==> src/rtl/digit_scan_mux_pkg.sv <==
// Shared constants, digit-index type and anode/blanking helpers for the scan mux.
package digit_scan_mux_pkg;

  localparam int DIGITS = 4;

  typedef logic [1:0] digit_idx_t;

  function automatic logic [DIGITS-1:0] an_onehot_low(input digit_idx_t idx);
    return ~(DIGITS'(1) << idx);
  endfunction

  // Digit 0 always shows; higher digits blank when they and everything above are zero.
  function automatic logic lz_blank(input logic [15:0] disp, input digit_idx_t idx);
    return (idx != 2'd0) && ((disp >> {idx, 2'b00}) == 16'h0000);
  endfunction

endpackage

==> src/rtl/digit_scan_mux_tick_gen.sv <==
// Prescaler: counts 0..CLK_DIV-1 and flags the last count as the slot tick.
module scan_tick_gen #(
  parameter int CLK_DIV = 100000
) (
  input  logic clk,
  input  logic rst_n,
  output logic tick
);

  localparam int CW = (CLK_DIV > 1) ? $clog2(CLK_DIV) : 1;

  logic [CW-1:0] count_q;
  logic [CW-1:0] count_d;

  assign tick = (count_q == CW'(CLK_DIV - 1));

  always_comb begin
    count_d = tick ? '0 : count_q + CW'(1);
  end

  always_ff @(posedge clk) begin
    if (!rst_n) begin
      count_q <= '0;
    end else begin
      count_q <= count_d;
    end
  end

endmodule

==> src/rtl/digit_scan_mux.sv <==
// Four-digit time-multiplexed display driver; new values take effect only at frame
// boundaries, and all display outputs are registered one cycle behind the digit index.
module digit_scan_mux
  import digit_scan_mux_pkg::*;
#(
  parameter int CLK_DIV    = 100000,
  parameter int NUM_DIGITS = 4
) (
  input  logic        clk,
  input  logic        rst_n,
  input  logic [15:0] value,
  input  logic [3:0]  dp_in,
  input  logic        load,
  input  logic        blank_lz,
  output logic        load_ack,
  output logic [3:0]  bin,
  output logic [3:0]  an,
  output logic        dp
);

  if (NUM_DIGITS != DIGITS) begin : g_bad_num_digits
    $error("digit_scan_mux supports exactly four digits");
  end

  logic        tick;
  logic        frame;
  logic        blank;

  digit_idx_t  idx_q, idx_d;
  logic [15:0] disp_q, disp_d;
  logic [3:0]  dpr_q, dpr_d;
  logic [15:0] pend_q, pend_d;
  logic [3:0]  pdp_q, pdp_d;
  logic        pend_vld_q, pend_vld_d;
  logic        ack_q, ack_d;
  logic [3:0]  bin_q, bin_d;
  logic [3:0]  an_q, an_d;
  logic        dp_q, dp_d;

  scan_tick_gen #(.CLK_DIV(CLK_DIV)) u_tick (
    .clk   (clk),
    .rst_n (rst_n),
    .tick  (tick)
  );

  assign frame = tick && (idx_q == 2'd3);
  assign blank = blank_lz && lz_blank(disp_q, idx_q);

  always_comb begin
    idx_d      = tick ? idx_q + 2'd1 : idx_q;
    disp_d     = disp_q;
    dpr_d      = dpr_q;
    pend_d     = pend_q;
    pdp_d      = pdp_q;
    pend_vld_d = pend_vld_q;
    ack_d      = 1'b0;

    // A load landing on the boundary bypasses the pending register entirely.
    if (frame) begin
      if (load) begin
        disp_d     = value;
        dpr_d      = dp_in;
        pend_vld_d = 1'b0;
        ack_d      = 1'b1;
      end else if (pend_vld_q) begin
        disp_d     = pend_q;
        dpr_d      = pdp_q;
        pend_vld_d = 1'b0;
        ack_d      = 1'b1;
      end
    end else if (load) begin
      pend_d     = value;
      pdp_d      = dp_in;
      pend_vld_d = 1'b1;
    end

    if (blank) begin
      an_d  = 4'b1111;
      bin_d = 4'h0;
      dp_d  = 1'b1;
    end else begin
      an_d  = an_onehot_low(idx_q);
      bin_d = disp_q[{idx_q, 2'b00} +: 4];
      dp_d  = ~dpr_q[idx_q];
    end
  end

  always_ff @(posedge clk) begin
    if (!rst_n) begin
      idx_q      <= 2'd0;
      disp_q     <= 16'h0000;
      dpr_q      <= 4'h0;
      pend_q     <= 16'h0000;
      pdp_q      <= 4'h0;
      pend_vld_q <= 1'b0;
      ack_q      <= 1'b0;
      bin_q      <= 4'h0;
      an_q       <= 4'b1111;
      dp_q       <= 1'b1;
    end else begin
      idx_q      <= idx_d;
      disp_q     <= disp_d;
      dpr_q      <= dpr_d;
      pend_q     <= pend_d;
      pdp_q      <= pdp_d;
      pend_vld_q <= pend_vld_d;
      ack_q      <= ack_d;
      bin_q      <= bin_d;
      an_q       <= an_d;
      dp_q       <= dp_d;
    end
  end

  assign load_ack = ack_q;
  assign bin      = bin_q;
  assign an       = an_q;
  assign dp       = dp_q;

endmodule

==> config.mk <==
export PLATFORM = asap7
export DESIGN_NAME = digit_scan_mux
export DESIGN_NICKNAME = d
export VERILOG_FILES = /design/src/rtl/digit_scan_mux_pkg.sv /design/src/rtl/digit_scan_mux_tick_gen.sv /design/src/rtl/digit_scan_mux.sv
export SDC_FILE = /design/constraint.sdc
export NUM_CORES = 1
export LEC_CHECK = 0
export BUFFER_PORTS_ARGS = -buffer_cell BUFx4_ASAP7_75t_R
export CORE_MARGIN = 2.5
export CORE_UTILIZATION = 30
export CORNER = TC
export CTS_BUF_LIST = BUFx16f_ASAP7_75t_R
export DETAILED_ROUTE_END_ITERATION = 10
export HOLD_SLACK_MARGIN = 15.0
export SYNTH_ARGS = -nofsm -noshare
export SYNTH_HDL_FRONTEND = slang
export SYNTH_SLANG_ARGS = --single-unit
==> constraint.sdc <==
# times in ps, capacitances in fF
create_clock -name clk -period 730 [get_ports clk]
set_input_delay 36.5 -clock clk [delete_from_list [all_inputs] [get_ports clk]]
set_output_delay 36.5 -clock clk [all_outputs]
set_load 2 [all_outputs]
==> impl_metrics.env <==
export IMPL_status="completed"
export IMPL_max_slew_margin_pct=43.6
export IMPL_synth_common_cells="NAND2x1 (83), DFFHQNx1 (70), OA211x2 (50)"
export IMPL_ir_drop_mv=1.46
export IMPL_ys_flop_type="DFFHQNx1"
export IMPL_synth_distinct_cells=24
export IMPL_netlist_area_um2=47.2
export IMPL_cp_max_fo=40
export IMPL_ctsResizeCount=0
export IMPL_critPathKind="reg2reg"
export IMPL_maxCapViolations=0
export IMPL_tightest_slew_ps=181
export IMPL_crit_arrival_ps=421
export IMPL_grt_use_total_pct=3.26
export IMPL_core_um2=152
export IMPL_place_congestion=0.522
export IMPL_fmax_mhz=2620
export IMPL_fin_nets=400
export IMPL_wl_m3_um=327
export IMPL_cts_hold_buf=0
export IMPL_n_antenna_cell=0
export IMPL_area_growth_pct=16.4
export IMPL_multi_input_area_um2=23.6
export IMPL_hold_violations=0
export IMPL_first_iter_violations=79
export IMPL_synth_async_sr_flop_share_pct=0
export IMPL_cts_buffer_depth=2
export IMPL_final_setup_skew_ps=3.44
export IMPL_cts_buffers=9
export IMPL_synth_nets=377
export IMPL_final_seq_area_um2=20.4
export IMPL_fin_util_pct=36.2
export IMPL_setup_ws_ps=348
export IMPL_period_share_pct=52.3
export IMPL_fillCellCount=710
export IMPL_ys_warn_count=1
export IMPL_slew_violations=0
export IMPL_hpwl_um=572
export IMPL_grt_pass1_wl_mm=1.30
export IMPL_synth_top_area_share_pct=43.3
export IMPL_vias=2966
export IMPL_syn_avg_cell_area_um2=0.134
export IMPL_worst_ep_required_time_ps=769
export IMPL_wirelength_m2_um=397
export IMPL_synth_area_leader_cell="DFFHQNx1"
export IMPL_numClockSinks=70
export IMPL_insertion_delay_ps=47
export IMPL_setup_violations=0
export IMPL_start_kind="register"
export IMPL_grt_max_degree=61
export IMPL_wl_per_cell_um=1.73
export IMPL_post_cts_repair_setup_buffers=0
export IMPL_io_pins=34
export IMPL_grt_overflow_total=0
export IMPL_hold_depth=2
export IMPL_dieWidth_um=17.5
export IMPL_power_density_nw_per_um2=5170
export IMPL_period_needed_ps=382
export IMPL_clk_pin_slew_ps=10
export IMPL_ant_nets=0
export IMPL_firstDrtPassIters=4
export IMPL_vias_per_cell=6.30
export IMPL_start_util_pct=31.1
export IMPL_synth_most_common_cell="NAND2x1"
export IMPL_m4_length_um=54
export IMPL_rows=45
export IMPL_yosys_top_cells_area="DFFHQNx1 (43%), NAND2x1 (15%), OA211x2 (12%), OA21x2 (5.0%), AND3x1 (3.7%)"
export IMPL_first_global_vias=2738
export IMPL_die_h_um=17.5
export IMPL_route_detailed_drc=0
export IMPL_dp_slack_ps=357
export IMPL_rsz0062_at_grt="no"
export IMPL_cellLeakagePower_uw=0.0522
export IMPL_synth_seq_cells=70
export IMPL_drive_gt1_share_pct=37.8
export IMPL_routed_wl_um=817
export IMPL_port_buffers=33
export IMPL_syn_inst=353
export IMPL_worstRegToRegCells=6
export IMPL_tns_ps=0
export IMPL_cts_tree="built"
export IMPL_cts_root_buf="BUFx16f"
export IMPL_critPathCaptureType="register"
export IMPL_seq_area_frac_synth_pct=43.3
export IMPL_htree_levels=3
export IMPL_dpl_cell_count=455
export IMPL_holdCritPathClass="in2reg"
export IMPL_final_cells=471
export IMPL_die_area_um2=308
==> cell families after synthesis <==
kind of cell    Yosys count  synth area share [%]
simple gates            139                  26.7
compound gates           88                  21.3
flops                    70                  43.3
buf+inv                  50                  6.74
xor+xnor                  6                  2.04
==> cell usage in the layout, fill, tap and decap left out, types with 4 or more instances in the layout <==
cell	Yosys	routed
AO21x1	4	4
OA21x2	23	23
OR2x2	8	8
OAI21x1	8	8
NAND2x1	83	83
OR4x1	5	5
OA211x2	50	50
AND3x1	20	20
INVx1	26	28
BUFx4	0	33
OR3x1	9	9
XOR2x2	5	5
DFFHQNx1	70	70
OR5x1	4	4
BUFx16f	0	10
==> per-layer routing <==
layer  share of wire, %  up-vias  GRT usage, %
M3                   40       93          5.22
M4                  6.6       26          1.42
M1                    -     1257             -
M2                   49     1590          7.87
M6                    0        0             0
M7                    0        -             0
M5                  4.7        0          1.57
==> final timing paths <==
path	from	to	slack (ps)
max	idx_q[0]	pend_q[9]	348
min	value[2]	pend_q[2]	31
max reg2reg	idx_q[0]	pend_q[9]	348
min reg2reg	u_tick.count_q[4]	u_tick.count_q[4]	66
==> flip-flops by register name, summed over array words and instances (netlist names), 2 cells and up <==
| register | count |
|---|---|
| disp_q | 16 |
| bin | 4 |
| dpr_q | 4 |
| idx_q | 2 |
| u_tick.count_q | 17 |
| an | 4 |
| pend_q | 16 |
| pdp_q | 4 |
==> worst max-delay path, cell delays in order, from the launching register on <==
cell and delay [ps]:
DFFHQNx1 115, OR2x2 56, OR5x1 51, OAI21x1 14, BUFx3 51, NAND2x1 18
OA211x2 40
==> final cells by class <==
cell class,instances,area share (%)
clock buffers,10,5.84
clock inverters,6,0.610
inverters,26,2.07
multi-input cells,233,42.9
flip-flops and latches,70,37.2
well taps,90,4.78
repair buffers,36,6.61
==> through the flow <==
stage | cell area (µm²) | hold slack (ps) | power [µW]
after floorplan | 47.2 | 55.9 | 137
after global placement | 51.4 | 66.1 | 141
after detailed placement | 51.4 | 65.9 | 142
after CTS | 54.9 | 29.4 | 285
after global routing | 54.9 | 28.2 | 291
final | 54.9 | 30.6 | 284
==> where the power goes <==
part / internal [µW] / switching, µW
registers: 118 / 2.52
clock network: 95.5 / 49.3
logic: 10.8 / 7.97
Note: power is estimated with default switching activity, not from simulation.
